<file path="src/rtl/banner_ctrl_if.sv">
// Event and banner-overlay signals between the game-flow controller and its neighbours.
// The slave side is the controller; the master side is the event source / renderer pair.
interface banner_ctrl_if #(
  parameter int NUM_IMAGES = 4,
  localparam int BW = $clog2(NUM_IMAGES)
);
  logic          i_start;
  logic          i_pause;
  logic          i_game_over;
  logic          i_level_done;
  logic          i_regen_done;
  logic          i_frame_start;
  logic [BW-1:0] o_banner_num;
  logic          o_banner_show;
  logic          o_game_run;
  logic          o_regen_req;

  modport master (
    output i_start, i_pause, i_game_over, i_level_done, i_regen_done, i_frame_start,
    input  o_banner_num, o_banner_show, o_game_run, o_regen_req
  );

  modport slave (
    input  i_start, i_pause, i_game_over, i_level_done, i_regen_done, i_frame_start,
    output o_banner_num, o_banner_show, o_game_run, o_regen_req
  );
endinterface

</file>
<file path="src/rtl/banner_ctrl.sv">
// Game-flow FSM: sequences banner overlay, gates game logic, and handshakes level regeneration.
// Banner changes are shadowed and applied only at frame start to avoid tearing.
module banner_ctrl #(
  parameter int NUM_IMAGES       = 4,
  parameter int REGEN_MIN_FRAMES = 60,
  parameter int GO_HOLD_FRAMES   = 120,
  localparam int BW      = $clog2(NUM_IMAGES),
  localparam int CNT_MAX = (REGEN_MIN_FRAMES > GO_HOLD_FRAMES) ? REGEN_MIN_FRAMES : GO_HOLD_FRAMES,
  localparam int CW      = $clog2(CNT_MAX + 1)
) (
  input  logic         i_clk,
  input  logic         i_rst_n,
  banner_ctrl_if.slave bus
);

  // Encodings double as banner codes; PLAY has no banner.
  typedef enum logic [2:0] {
    S_INIT      = 3'd0,
    S_PAUSE     = 3'd1,
    S_GAME_OVER = 3'd2,
    S_REGEN     = 3'd3,
    S_PLAY      = 3'd4
  } state_e;

  state_e        state_q, state_d;
  logic [CW-1:0] cnt_q;
  logic          done_q;
  logic          req_q;
  logic          run_q;
  logic          show_q;
  logic [BW-1:0] num_q;
  logic          entering;
  logic          counting;

  always_comb begin
    // NOTE: default first so every path assigns state_d; otherwise a latch is inferred.
    state_d = state_q;
    unique case (state_q)
      S_INIT:      if (bus.i_start) state_d = S_REGEN;
      S_PLAY: begin
        if (bus.i_game_over)       state_d = S_GAME_OVER;
        else if (bus.i_level_done) state_d = S_REGEN;
        else if (bus.i_pause)      state_d = S_PAUSE;
      end
      S_PAUSE:     if (bus.i_pause || bus.i_start) state_d = S_PLAY;
      S_REGEN:     if (done_q && (cnt_q >= CW'(REGEN_MIN_FRAMES))) state_d = S_PLAY;
      S_GAME_OVER: if (bus.i_start && (cnt_q >= CW'(GO_HOLD_FRAMES))) state_d = S_REGEN;
      default:     state_d = S_INIT;
    endcase
  end

  assign entering = (state_d != state_q);
  assign counting = (state_q == S_REGEN) || (state_q == S_GAME_OVER);

  // NOTE: all state uses non-blocking assignments so every register samples pre-edge values.
  always_ff @(posedge i_clk) begin
    if (!i_rst_n) begin
      state_q <= S_INIT;
      cnt_q   <= '0;
      done_q  <= 1'b0;
      req_q   <= 1'b0;
      run_q   <= 1'b0;
      show_q  <= 1'b1;
      num_q   <= '0;
    end else begin
      state_q <= state_d;
      run_q   <= (state_d == S_PLAY);

      // Entry clear wins over a coincident frame count for the state being left.
      if (entering && ((state_d == S_REGEN) || (state_d == S_GAME_OVER))) begin
        cnt_q <= '0;
      end else if (bus.i_frame_start && counting && (cnt_q != CW'(CNT_MAX))) begin
        cnt_q <= cnt_q + CW'(1);
      end

      // req is only ever high inside REGEN, so a stray done outside it is ignored.
      if (entering && (state_d == S_REGEN)) begin
        req_q  <= 1'b1;
        done_q <= 1'b0;
      end else if (req_q && bus.i_regen_done) begin
        req_q  <= 1'b0;
        done_q <= 1'b1;
      end

      if (bus.i_frame_start) begin
        show_q <= (state_q != S_PLAY);
        if (state_q != S_PLAY) num_q <= BW'(state_q);
      end
    end
  end

  assign bus.o_banner_num  = num_q;
  assign bus.o_banner_show = show_q;
  assign bus.o_game_run    = run_q;
  assign bus.o_regen_req   = req_q;

endmodule

</file>
<file path="src/flat_wrapper.sv">
// flat-port wrapper written by rule: the top's interface ports become plain ports
module banner_ctrl_flat 
#(
  parameter int NUM_IMAGES       = 4,
  parameter int REGEN_MIN_FRAMES = 60,
  parameter int GO_HOLD_FRAMES   = 120,
  localparam int BW      = $clog2(NUM_IMAGES),
  localparam int CNT_MAX = (REGEN_MIN_FRAMES > GO_HOLD_FRAMES) ? REGEN_MIN_FRAMES : GO_HOLD_FRAMES,
  localparam int CW      = $clog2(CNT_MAX + 1)
)
  (i_clk, i_rst_n, bus_i_start, bus_i_pause, bus_i_game_over, bus_i_level_done, bus_i_regen_done, bus_i_frame_start, bus_o_banner_num, bus_o_banner_show, bus_o_game_run, bus_o_regen_req);
  banner_ctrl_if #(.NUM_IMAGES(NUM_IMAGES)) bus_i ();
  input  logic i_clk;
  input  logic i_rst_n;
  input wire logic [$bits(bus_i.i_start)-1:0] bus_i_start;
  input wire logic [$bits(bus_i.i_pause)-1:0] bus_i_pause;
  input wire logic [$bits(bus_i.i_game_over)-1:0] bus_i_game_over;
  input wire logic [$bits(bus_i.i_level_done)-1:0] bus_i_level_done;
  input wire logic [$bits(bus_i.i_regen_done)-1:0] bus_i_regen_done;
  input wire logic [$bits(bus_i.i_frame_start)-1:0] bus_i_frame_start;
  output wire logic [$bits(bus_i.o_banner_num)-1:0] bus_o_banner_num;
  output wire logic [$bits(bus_i.o_banner_show)-1:0] bus_o_banner_show;
  output wire logic [$bits(bus_i.o_game_run)-1:0] bus_o_game_run;
  output wire logic [$bits(bus_i.o_regen_req)-1:0] bus_o_regen_req;
  assign bus_i.i_start = bus_i_start;
  assign bus_i.i_pause = bus_i_pause;
  assign bus_i.i_game_over = bus_i_game_over;
  assign bus_i.i_level_done = bus_i_level_done;
  assign bus_i.i_regen_done = bus_i_regen_done;
  assign bus_i.i_frame_start = bus_i_frame_start;
  assign bus_o_banner_num = bus_i.o_banner_num;
  assign bus_o_banner_show = bus_i.o_banner_show;
  assign bus_o_game_run = bus_i.o_game_run;
  assign bus_o_regen_req = bus_i.o_regen_req;
  banner_ctrl #(.NUM_IMAGES(NUM_IMAGES), .REGEN_MIN_FRAMES(REGEN_MIN_FRAMES), .GO_HOLD_FRAMES(GO_HOLD_FRAMES)) u_core (.i_clk(i_clk), .i_rst_n(i_rst_n), .bus(bus_i));
endmodule
</file>
<file path="config.mk">
export PLATFORM = ihp-sg13g2
export DESIGN_NAME = banner_ctrl_flat
export DESIGN_NICKNAME = d
export VERILOG_FILES = /design/src/rtl/banner_ctrl_if.sv /design/src/rtl/banner_ctrl.sv /design/src/flat_wrapper.sv
export SDC_FILE = /design/constraint.sdc
export NUM_CORES = 1
export LEC_CHECK = 0
export ABC_AREA = 1
export BUFFER_PORTS_ARGS = -buffer_cell sg13g2_buf_2
export CORE_ASPECT_RATIO = 0.8
export CORE_MARGIN = 17
export CORE_UTILIZATION = 30
export DETAILED_ROUTE_END_ITERATION = 6
export GPL_TIMING_DRIVEN = 0
export HOLD_SLACK_MARGIN = 0.08
export SYNTH_ARGS = -nofsm -noshare
export SYNTH_HDL_FRONTEND = slang
export SYNTH_SLANG_ARGS = --single-unit
export TNS_END_PERCENT = 5
</file>
<file path="constraint.sdc">
create_clock -name i_clk -period 1.1 [get_ports i_clk]
set_input_delay 0 -clock i_clk [delete_from_list [all_inputs] [get_ports i_clk]]
set_output_delay 0 -clock i_clk [all_outputs]
set_load 0.05 [all_outputs]
</file>
==> results of run 1 <==
[stage by stage]
step	setup TNS (ns)	area (sq um)	hold WS, ns
finish	0	2090	0.135
global route	-0.163	2090	0.147
CTS	0	1930	0.129
detailed placement	0	1800	0.189
global placement	0	1800	0.183
floorplan	0	1690	0.0847
[registers in the layout (all words and copies together) (netlist names)]
name,cells
u_core.state_q,2
u_core.bus.o_regen_req,1
u_core.bus.o_game_run,1
u_core.bus.o_banner_num,2
u_core.cnt_q,7
u_core.bus.o_banner_show,1
u_core.done_q,1
[cell usage after synthesis]
master and instances:
dfrbpq_1 15, inv_1 14, nand2_1 12, nor2_1 10
a21oi_1 9, nand2_2 9, nand3_1 8, nor2b_2 8
nand2b_1 3, nor2b_1 3, nor3_1 3, o21ai_1 3
xnor2_1 3, nor2_2 2, xor2_1 2, a21oi_2 1
buf_4 1, nor3_2 1, or2_1 1, tiehi 1
[worst max-delay path, cell delays in order (launching register included)]
cell,delay [ns]
dfrbpq_2,0.21
nor2_2,0.07
inv_2,0.04
nor2_2,0.03
o21ai_1,0.04
nand3_1,0.19
nand2_2,0.08
nand3_1,0.12
buf_8,0.12
nor2b_2,0.04
[per-layer routing]
| layer | up-vias | wire [um] |
|---|---|---|
| Metal3 | 2 | 1180 |
| Metal2 | 326 | 1510 |
| Metal5 | - | 0 |
| Metal1 | 441 | - |
| Metal4 | 0 | 4 |
[logic make-up after synthesis]
group	after synthesis	synth area share
AOI/OAI and AO/OA	13	0.0776
xor gates and xnor gates	5	0.0457
buffers and inverters	15	0.0571
DFF	15	0.462
other	1	0.00457
and+or+nand+nor	60	0.353
[repair_timing]
item	in CTS	in global routing
resized for setup	0	15
setup buffers	0	16
setup endpoints to repair	0	7
endpoints found under the hold margin	5	0
hold buffers	3	0
[cell type report]
cell class | count | area [sq um]
clock buffer | 5 | 72.6
buffer | 1 | 23.6
tie | 15 | 109
timing repair buffer | 31 | 274
multi-input combinational | 78 | 782
inverter | 14 | 79.8
clock inverter | 1 | 5.44
sequential | 15 | 746
fill | 338 | 2790
[power groups by stage]
| stage | Sequential (W) | Combinational [W] | Clock (W) |
|---|---|---|---|
| 3_5_place_dp | 0.000799 | 0.000180 | 0 |
| 2_1_floorplan | 0.000818 | 0.000114 | 0 |
| 3_3_place_gp | 0.000799 | 0.000177 | 0 |
| 6_report | 0.000797 | 0.000236 | 0.000301 |
| 5_1_grt | 0.000798 | 0.000259 | 0.000341 |
| 4_1_cts | 0.000791 | 0.000187 | 0.000318 |
[worst paths after layout]
kind                                    from                    endpoint  slack, ns  cells past startpoint
hold reg to reg   u_core.bus.o_banner_num[1]  u_core.bus.o_banner_num[1]       0.30                      2
setup / recovery           u_core.state_q[1]             u_core.cnt_q[3]       0.04                      9
setup reg to reg           u_core.state_q[1]             u_core.cnt_q[3]       0.04                      9
hold / removal                   bus_i_pause       u_core.bus.o_game_run       0.14                      5
==> summary.txt, run 1 <==
Outcome
  – Status: completed

Global routing
  – Antenna violations before repair: 0
  – First-pass GRT wire length: 4.18 mm
  – Pin count of the biggest net entering global routing: 8
  – Grt ovf: 0
  – GRT Resource Usage Total: 0.0338
  – GR Layer Usage Metal2: 0.0825
  – Metal3 Use GR: 0.0568
  – GRT Max-Usage Layer: Metal2
  – GRT Metal4 Usage: 0
  – Vias in the first global route: 750

Drt
  – Final WL: 2.70 mm
  – Wire length per cell: 16.9 um
  – Post-route antenna net violation count: 0
  – Residual DRC count: 0
  – Detailed-route via count: 769
  – Drt first pass iters: 4
  – Via density per instance: 4.81
  – First DRT Iteration DRCs: 40

Clocking
  – Worst-Skew Late Latency: 0.18 ns
  – Clock slew at reported path FFs: 0.04 ns
  – CTS Buffer Depth: 2
  – TritonCTS Sinks: 15
  – Num CTS Buffers: 5
  – CTS tree: done
  – H-tree depth: 2
  – Root buffer cell: buf_4

Timing
  – RSZ-0062 raised after global routing: yes
  – Final Max Tran Viols: 0
  – Slew margin rel.: 0.932
  – Crit path time final: 1.06 ns
  – Max-fanout violation count: 0
  – Setup ws final: 0.0430 ns
  – Final setup fails: 0
  – Fin crit share: 0.961
  – Layout Skew: 0.00482 ns
  – Max Clk Rate: 946 MHz
  – Worst slew pin tran: 0.169 ns
  – Hold Vio Cnt, Final: 0

Pwr
  – Leak pwr: 177 nW
  – Clock Power Share: 0.226
  – Overall power: 0.00133 W
  – Sequential power share: 0.598
  – Pint: 0.00105 W
  – Highest ir drop seen on vdd: 4.27 mV
  – Power per Cell Area: 637 nW/um^2
  – Sw Share: 0.213
  – Switching pwr: 0.000284 W
  – Combinational fraction of design power: 0.177

Worst setup path
  – Setup CP Type: register to register
  – Crit path DAT: 1.12 ns
  – Setup crit end kind: register
  – Worst Path Max Fanout: 7
  – Startpoint types: register
  – Critical path required time: 1.16 ns

Yosys
  – Post-synth top area share: 0.462
  – Register bit total from synthesis: 15
  – Mapped cell area: 1590 sq um
  – Area leader, netlist: dfrbpq_1
  – Seq/Total Area, Yosys: 0.462
  – Synth Instances: 109
  – Syn Area/Cell: 14.6 sq um
  – Synth unique cells: 20
  – YS warnings: 1
  – Top cells by area, synth: dfrbpq_1 46%, nor2b_2 6.4%, nand2_2 6.2%

Die
  – Cell row count: 16
  – DIE WIDTH: 115 um
  – Chip height: 99.1 um
  – Boundary Pins: 13
  – Die ar.: 11400 sq um
  – CORE AREA: 4880 sq um
  – Initial Util: 0.326
  – Tap cells: 0

Placement
  – Post-place setup slack: 0.0257 ns
  – Post-DP HPWL: 1.95 mm
  – Port-buffer cells: 12
  – Placed cells: 135
  – GPL Wtd Cong: 0.483

Finish
  – Area grow syn2layout: 31.6%
  – Post-layout util: 0.429
  – Most frequent cells in the layout: 16 x buf_1, 15 x tiehi, 13 x inv_1
  – Final nets: 169
  – Non-filler cells, final: 160
  – ANT cells: 0
  – Share of layout cells above drive strength 1: 0.331
  – Commonest non-fill, non-tap cell in the layout: buf_1

Flow run
  – Max Cap Violations: 0

Worst hold path
  – HP Class: input pin to register
(Power assumes the default switching activity.)
==> run 2: changes to the inputs <==
--- a/config.mk
+++ b/config.mk
@@ -13,6 +13,7 @@
 export DETAILED_ROUTE_END_ITERATION = 6
 export GPL_TIMING_DRIVEN = 0
 export HOLD_SLACK_MARGIN = 0.08
+export SLEW_MARGIN = 25
 export SYNTH_ARGS = -nofsm -noshare
 export SYNTH_HDL_FRONTEND = slang
 export SYNTH_SLANG_ARGS = --single-unit
==> constraint.sdc (replaced) <==
create_clock -name i_clk -period 1.2 [get_ports i_clk]
set_input_delay 0 -clock i_clk [delete_from_list [all_inputs] [get_ports i_clk]]
set_output_delay 0 -clock i_clk [all_outputs]
set_load 0.05 [all_outputs]
==> run 2 against run 1 <==
Compared with the run above:
- count of clock-buffer cells in the layout is the same
- combinational power shrank 28%
- global-route usage is the same
- sequential share of layout area grew 2.5 points
- design area shrank 7.9%
- wire length shrank 11%
- register-to-register slack gained 0.09 ns
- non-clock buffer count shrank 16
- clock skew shrank 0.00065 ns
- largest cell class unchanged
- highest routed layer unchanged
==> summary.txt, run 2 (synthesized netlist as in run 1, its figures left out) <==
Global routing
  – GRT Resource Usage Total: 0.0338 (unchanged)
  – Vias in the first global route: 750 (unchanged)
  – Pin count of the biggest net entering global routing: 8 (unchanged)
  – First-pass GRT wire length: 4.18 mm (unchanged)
  – Antenna violations before repair: 0 (unchanged)
  – Grt ovf: 0 (unchanged)

Worst setup path
  – Worst Path Max Fanout: 6 (was 7)
  – FF-to-FF setup slack: 0.13 ns (was 0.04 ns)
  – Setup CP Type: input pin to register (was register to register)
  – Startpoint types: input pin (was register)
  – Critical path required time: 1.26 ns (was 1.16 ns)
  – Setup crit end kind: register (unchanged)
  – Crit path DAT: 1.14 ns (was 1.12 ns)

Die
  – Tap cells: 0 (unchanged)
  – CORE AREA: 4880 sq um (unchanged)
  – Boundary Pins: 13 (unchanged)
  – Chip height: 99.1 um (unchanged)
  – Initial Util: 0.326 (unchanged)
  – DIE WIDTH: 115 um (unchanged)
  – Die ar.: 11400 sq um (unchanged)
  – Cell row count: 16 (unchanged)

Finish
  – Area grow syn2layout: 21.2% (was 31.6%)
  – Max reg flops: 7 (unchanged)
  – Non-filler cells, final: 144 (was 160)
  – Top reg by flops: u_core.cnt_q (unchanged)
  – Most frequent cells in the layout: 15 x inv_1, 15 x dfrbpq_1, 15 x tiehi (was 16 x buf_1, 15 x tiehi, 13 x inv_1)
  – Fill cells: 334 (was 338)
  – Final nets: 153 (was 169)
  – Share of layout cells above drive strength 1: 0.271 (was 0.331)
  – ANT cells: 0 (unchanged)

Clocking
  – Hold Buf Count CTS: 3 (unchanged)
  – Num CTS Buffers: 5 (unchanged)
  – CTS tree: done (unchanged)
  – CTS Buffer Depth: 2 (unchanged)
  – Post-CTS Setup Repair Bufs: 0 (unchanged)
  – TritonCTS Sinks: 15 (unchanged)
  – H-tree depth: 2 (unchanged)
  – Post_cts resized: 0 (unchanged)
  – Clock slew at reported path FFs: 0.04 ns (about the same)
  – Root buffer cell: buf_4 (unchanged)
  – Worst-Skew Late Latency: 0.18 ns (about the same)

Placement
  – GPL Wtd Cong: 0.483 (unchanged)
  – Placed cells: 135 (unchanged)
  – Post-DP HPWL: 1.95 mm (unchanged)
  – Port-buffer cells: 12 (unchanged)

Flow run
  – Max Cap Violations: 0 (unchanged)

Timing
  – Hold Vio Cnt, Final: 0 (unchanged)
  – RSZ-0062 raised after global routing: no (was yes)
  – Fin Setup TNS: 0 ns (unchanged)
  – Crit path time final: 1.08 ns
  – Max Clk Rate: 928 MHz
  – Final Max Tran Viols: 0 (unchanged)
  – Worst slew pin tran: 0.168 ns (was 0.169 ns)
  – Fin crit share: 0.898
  – Layout Skew: 0.00417 ns (was 0.00482 ns)
  – Slew margin rel.: 0.933 (was 0.932)
  – Max-fanout violation count: 0 (unchanged)
  – Final setup fails: 0 (unchanged)

Pwr
  – Power per Cell Area: 608 nW/um^2 (was 637 nW/um^2)
  – Pint: 0.000930 W (was 0.00105 W)
  – Highest ir drop seen on vdd: 3.16 mV (was 4.27 mV)
  – Switching pwr: 0.000241 W (was 0.000284 W)
  – Sw Share: 0.206 (was 0.213)
  – Leak pwr: 187 nW (was 177 nW)
  – Combinational fraction of design power: 0.145 (was 0.177)
  – Clock Power Share: 0.236 (was 0.226)
  – Sequential power share: 0.619 (was 0.598)

Drt
  – Wire length per cell: 16.8 um (was 16.9 um)
  – Detailed-route via count: 703 (was 769)
  – Via density per instance: 4.88 (was 4.81)
  – Final WL: 2.41 mm (was 2.70 mm)
  – Post-route antenna net violation count: 0 (unchanged)
  – Drt first pass iters: 4 (unchanged)
  – Residual DRC count: 0 (unchanged)
  – First DRT Iteration DRCs: 37 (was 40)

Worst hold path
  – HP Class: input pin to register (unchanged)

Outcome
  – Status: completed (unchanged)
[run 2: power groups by stage]
stage | sequential (W) | combinational [W] | clock [W]
2_1_floorplan | 0.000750 | 0.000105 | 0
3_3_place_gp | 0.000732 | 0.000162 | 0
3_5_place_dp | 0.000733 | 0.000165 | 0
4_1_cts | 0.000725 | 0.000172 | 0.000291
5_1_grt | 0.000727 | 0.000191 | 0.000313
6_report | 0.000725 | 0.000170 | 0.000276
[run 2: routing by layer]
layer	vias up	wire length (um)	global-route usage
Metal1	411	-	-
Metal2	290	1300	0.0825
Metal3	2	1110	0.0568
Metal4	0	6	0
Metal5	-	0	0
[run 2: worst paths after layout]
path	cells after the start	endpoint	from
worst max-delay path	10	u_core.cnt_q[6]	bus_i_frame_start
worst min-delay path	5	u_core.bus.o_game_run	bus_i_pause
worst max register to register	8	u_core.cnt_q[6]	u_core.state_q[1]
worst min register to register	2	u_core.bus.o_banner_num[1]	u_core.bus.o_banner_num[1]
[run 2: final cells by class]
| class | instances | area [sq um] | share of cell area |
|---|---|---|---|
| Inverter | 14 | 76.2 | 0.0395 |
| Clock inverter | 1 | 5.44 | 0.00282 |
| Clock buffer | 5 | 72.6 | 0.0377 |
| Buffer | 1 | 14.5 | 0.00753 |
| Multi-Input combinational cell | 78 | 757 | 0.393 |
| Timing Repair Buffer | 15 | 158 | 0.0819 |
| Sequential cell | 15 | 735 | 0.381 |
| Tie cell | 15 | 109 | 0.0565 |
[run 2: per-stage QoR]
stage           util  total power (W)  setup slack [ns]  hold WS (ns)  instance area (sq um)
2_1_floorplan      -         0.000855             0.116        0.0847                   1690
3_3_place_gp   0.369         0.000894             0.160         0.183                   1800
3_5_place_dp   0.369         0.000898             0.126         0.189                   1800
4_1_cts        0.395          0.00119             0.113         0.129                   1930
5_1_grt        0.395          0.00123           0.00280         0.145                   1930
6_report       0.395          0.00117             0.122         0.133                   1930
[run 2: worst max-delay path, cell delays in order]
cell and delay (ns):
dlygate4sd3_1 0.34, buf_2 0.09, nand2_2 0.05, nor2_1 0.07
inv_1 0.05, a21oi_2 0.13, nand2_2 0.10, nor2_2 0.08
xnor2_1 0.10, nor2b_2 0.12
==> run 3: changes to the inputs <==
--- a/config.mk
+++ b/config.mk
@@ -13,6 +13,7 @@
 export DETAILED_ROUTE_END_ITERATION = 6
 export GPL_TIMING_DRIVEN = 0
 export HOLD_SLACK_MARGIN = 0.08
+export PLACE_DENSITY_LB_ADDON = 0.2
 export SLEW_MARGIN = 25
 export SYNTH_ARGS = -nofsm -noshare
 export SYNTH_HDL_FRONTEND = slang
==> run 3 against run 2 <==
Compared with the run above:
- die area unchanged
- sequential share of layout area is the same
- worst setup slack improved by 0.023 ns
- worst hold slack better by 0.0063 ns
- global-route usage barely moved
- count of clock-buffer cells in the layout unchanged
- largest power group unchanged
- highest routed layer unchanged
==> summary.txt, run 3 (synthesized netlist as in run 1, its figures left out) <==
Global routing
  – Vias in the first global route: 793 (was 750)
  – Antenna violations before repair: 0 (unchanged)
  – First-pass GRT wire length: 4.18 mm (about the same)
  – GR Layer Usage Metal2: 0.0789 (was 0.0825)
  – GRT Max-Usage Layer: Metal2 (unchanged)
  – Metal3 Use GR: 0.0587 (was 0.0568)
  – GRT Resource Usage Total: 0.0336 (was 0.0338)
  – Pin count of the biggest net entering global routing: 8 (unchanged)
  – GRT Metal4 Usage: 0 (unchanged)
  – Grt ovf: 0 (unchanged)

Die
  – Chip height: 99.1 um (unchanged)
  – DIE WIDTH: 115 um (unchanged)
  – Tap cells: 0 (unchanged)
  – Cell row count: 16 (unchanged)
  – Die ar.: 11400 sq um (unchanged)
  – Initial Util: 0.326 (unchanged)
  – CORE AREA: 4880 sq um (unchanged)
  – Boundary Pins: 13 (unchanged)

Pwr
  – Overall power: 0.00117 W (about the same)
  – Power per Cell Area: 607 nW/um^2 (was 608 nW/um^2)
  – Leak pwr: 193 nW (was 187 nW)
  – Highest ir drop seen on vdd: 2.82 mV (was 3.16 mV)

Clocking
  – TritonCTS Sinks: 15 (unchanged)
  – H-tree depth: 2 (unchanged)
  – CTS Buffer Depth: 2 (unchanged)
  – Worst-Skew Late Latency: 0.18 ns (about the same)
  – Clock slew at reported path FFs: 0.04 ns (about the same)
  – Root buffer cell: buf_4 (unchanged)
  – Post-CTS Setup Repair Bufs: 0 (unchanged)
  – CTS tree: done (unchanged)
  – Num CTS Buffers: 5 (unchanged)

Timing
  – RSZ-0062 raised after global routing: no (unchanged)
  – Layout Skew: 0.00205 ns (was 0.00417 ns)
  – Max Clk Rate: 948 MHz (was 928 MHz)
  – Fin crit share: 0.879 (was 0.898)
  – Worst slew pin tran: 0.203 ns (was 0.168 ns)
  – Final Max Tran Viols: 0 (unchanged)
  – Final setup fails: 0 (unchanged)
  – Slew margin rel.: 0.919 (was 0.933)
  – Crit path time final: 1.05 ns (was 1.08 ns)
  – Fin Setup TNS: 0 ns (unchanged)
  – Max-fanout violation count: 0 (unchanged)
  – Hold Vio Cnt, Final: 0 (unchanged)

Worst setup path
  – Worst R2R Path Depth: 10 (was 8)
  – Crit path DAT: 1.12 ns (was 1.14 ns)
  – Worst Path Max Fanout: 7 (was 6)
  – Startpoint types: register (was input pin)
  – Setup CP Type: register to register (was input pin to register)
  – Critical path required time: 1.26 ns (about the same)
  – Setup crit end kind: register (unchanged)

Placement
  – Placed cells: 135 (unchanged)
  – Port-buffer cells: 12 (unchanged)
  – Post-DP HPWL: 1.86 mm (was 1.95 mm)
  – GPL Wtd Cong: 0.470 (was 0.483)

Flow run
  – Max Cap Violations: 0 (unchanged)

Outcome
  – Status: completed (unchanged)

Finish
  – Most frequent cells in the layout: 15 x inv_1, 15 x dfrbpq_1, 15 x tiehi (unchanged)
  – Post-layout util: 0.395 (unchanged)
  – Share of layout cells above drive strength 1: 0.271 (unchanged)
  – Non-filler cells, final: 144 (unchanged)
  – Area grow syn2layout: 21.2% (unchanged)
  – Final nets: 153 (unchanged)
  – Top reg by flops: u_core.cnt_q (unchanged)
  – Max reg flops: 7 (unchanged)
  – ANT cells: 0 (unchanged)

Drt
  – First DRT Iteration DRCs: 25 (was 37)
  – Final WL: 2.37 mm (was 2.41 mm)
  – Detailed-route via count: 707 (was 703)
  – DR WL Metal4: 10 um (was 6 um)
  – Residual DRC count: 0 (unchanged)
  – Post-route antenna net violation count: 0 (unchanged)
  – Routed wl Metal3: 1.13 mm (was 1.11 mm)
  – Wire length per cell: 16.4 um (was 16.8 um)
  – Metal2 wire length: 1.23 mm (was 1.30 mm)
  – Via density per instance: 4.91 (was 4.88)
  – Drt first pass iters: 3 (was 4)

Worst hold path
  – Worst hold stages: 5 (unchanged)
  – HP Class: input pin to register (unchanged)
[run 3: cell counts in the layout (fill, tap and decap cells not counted)]
No cell type changed its count.
[run 3: worst max-delay path, cell delays in order, from the launching register on]
cell and delay (ns):
dfrbpq_1 0.24, nor2b_2 0.15, nand2_2 0.07, nand2_2 0.05, nand2_2 0.05, nand2_2 0.05, nand2_2 0.06, nand2_2 0.04
nand3_1 0.08, buf_4 0.12, nor2b_2 0.05
[run 3: path summary, 6_finish.rpt]
path | from | end | slack [ns]
max | u_core.cnt_q[2] | u_core.cnt_q[5] | 0.15
min reg2reg | u_core.bus.o_banner_num[1] | u_core.bus.o_banner_num[1] | 0.30
max reg2reg | u_core.cnt_q[2] | u_core.cnt_q[5] | 0.15
min | bus_i_pause | u_core.bus.o_game_run | 0.14
[run 3: per-stage QoR]
step                hold slack, ns  worst slack [ns]  cell area [sq um]
floorplan                   0.0847             0.116               1690
global placement             0.185             0.159               1800
detailed placement           0.189             0.140               1800
CTS                          0.140             0.133               1930
global route                 0.155            0.0325               1930
finish                       0.139             0.145               1930
[run 3: cell type report]
type,instances,area (sq um)
fillers,311,2950
multi-input cells,78,757
flip-flops and latches,15,735
repair buffers,15,158
tie cells,15,109
inverters,14,76.2
clock buffers,5,72.6
plain buffers,1,14.5
clock inverters,1,5.44
[run 3: what timing repair did]
action                                 4_1_cts  5_1_grt
endpoints found under the hold margin        5        0
resized for setup                            0        0
hold buffers                                 3        0
[run 3: report_power, final]
group | total (W) | switching (W) | internal [W]
clock | 0.000274 | 0.000119 | 0.000155
combinational | 0.000170 | 0.000104 | 0.0000654
sequential | 0.000726 | 0.0000164 | 0.000709
total | 0.00117 | 0.000239 | 0.000930
[run 3: per-layer routing]
layer / share of wire / up-vias
Metal1: - / 411
Metal2: 0.52 / 294
Metal3: 0.48 / 2
Metal5: 0 / -
Metal4: 0.0042 / 0
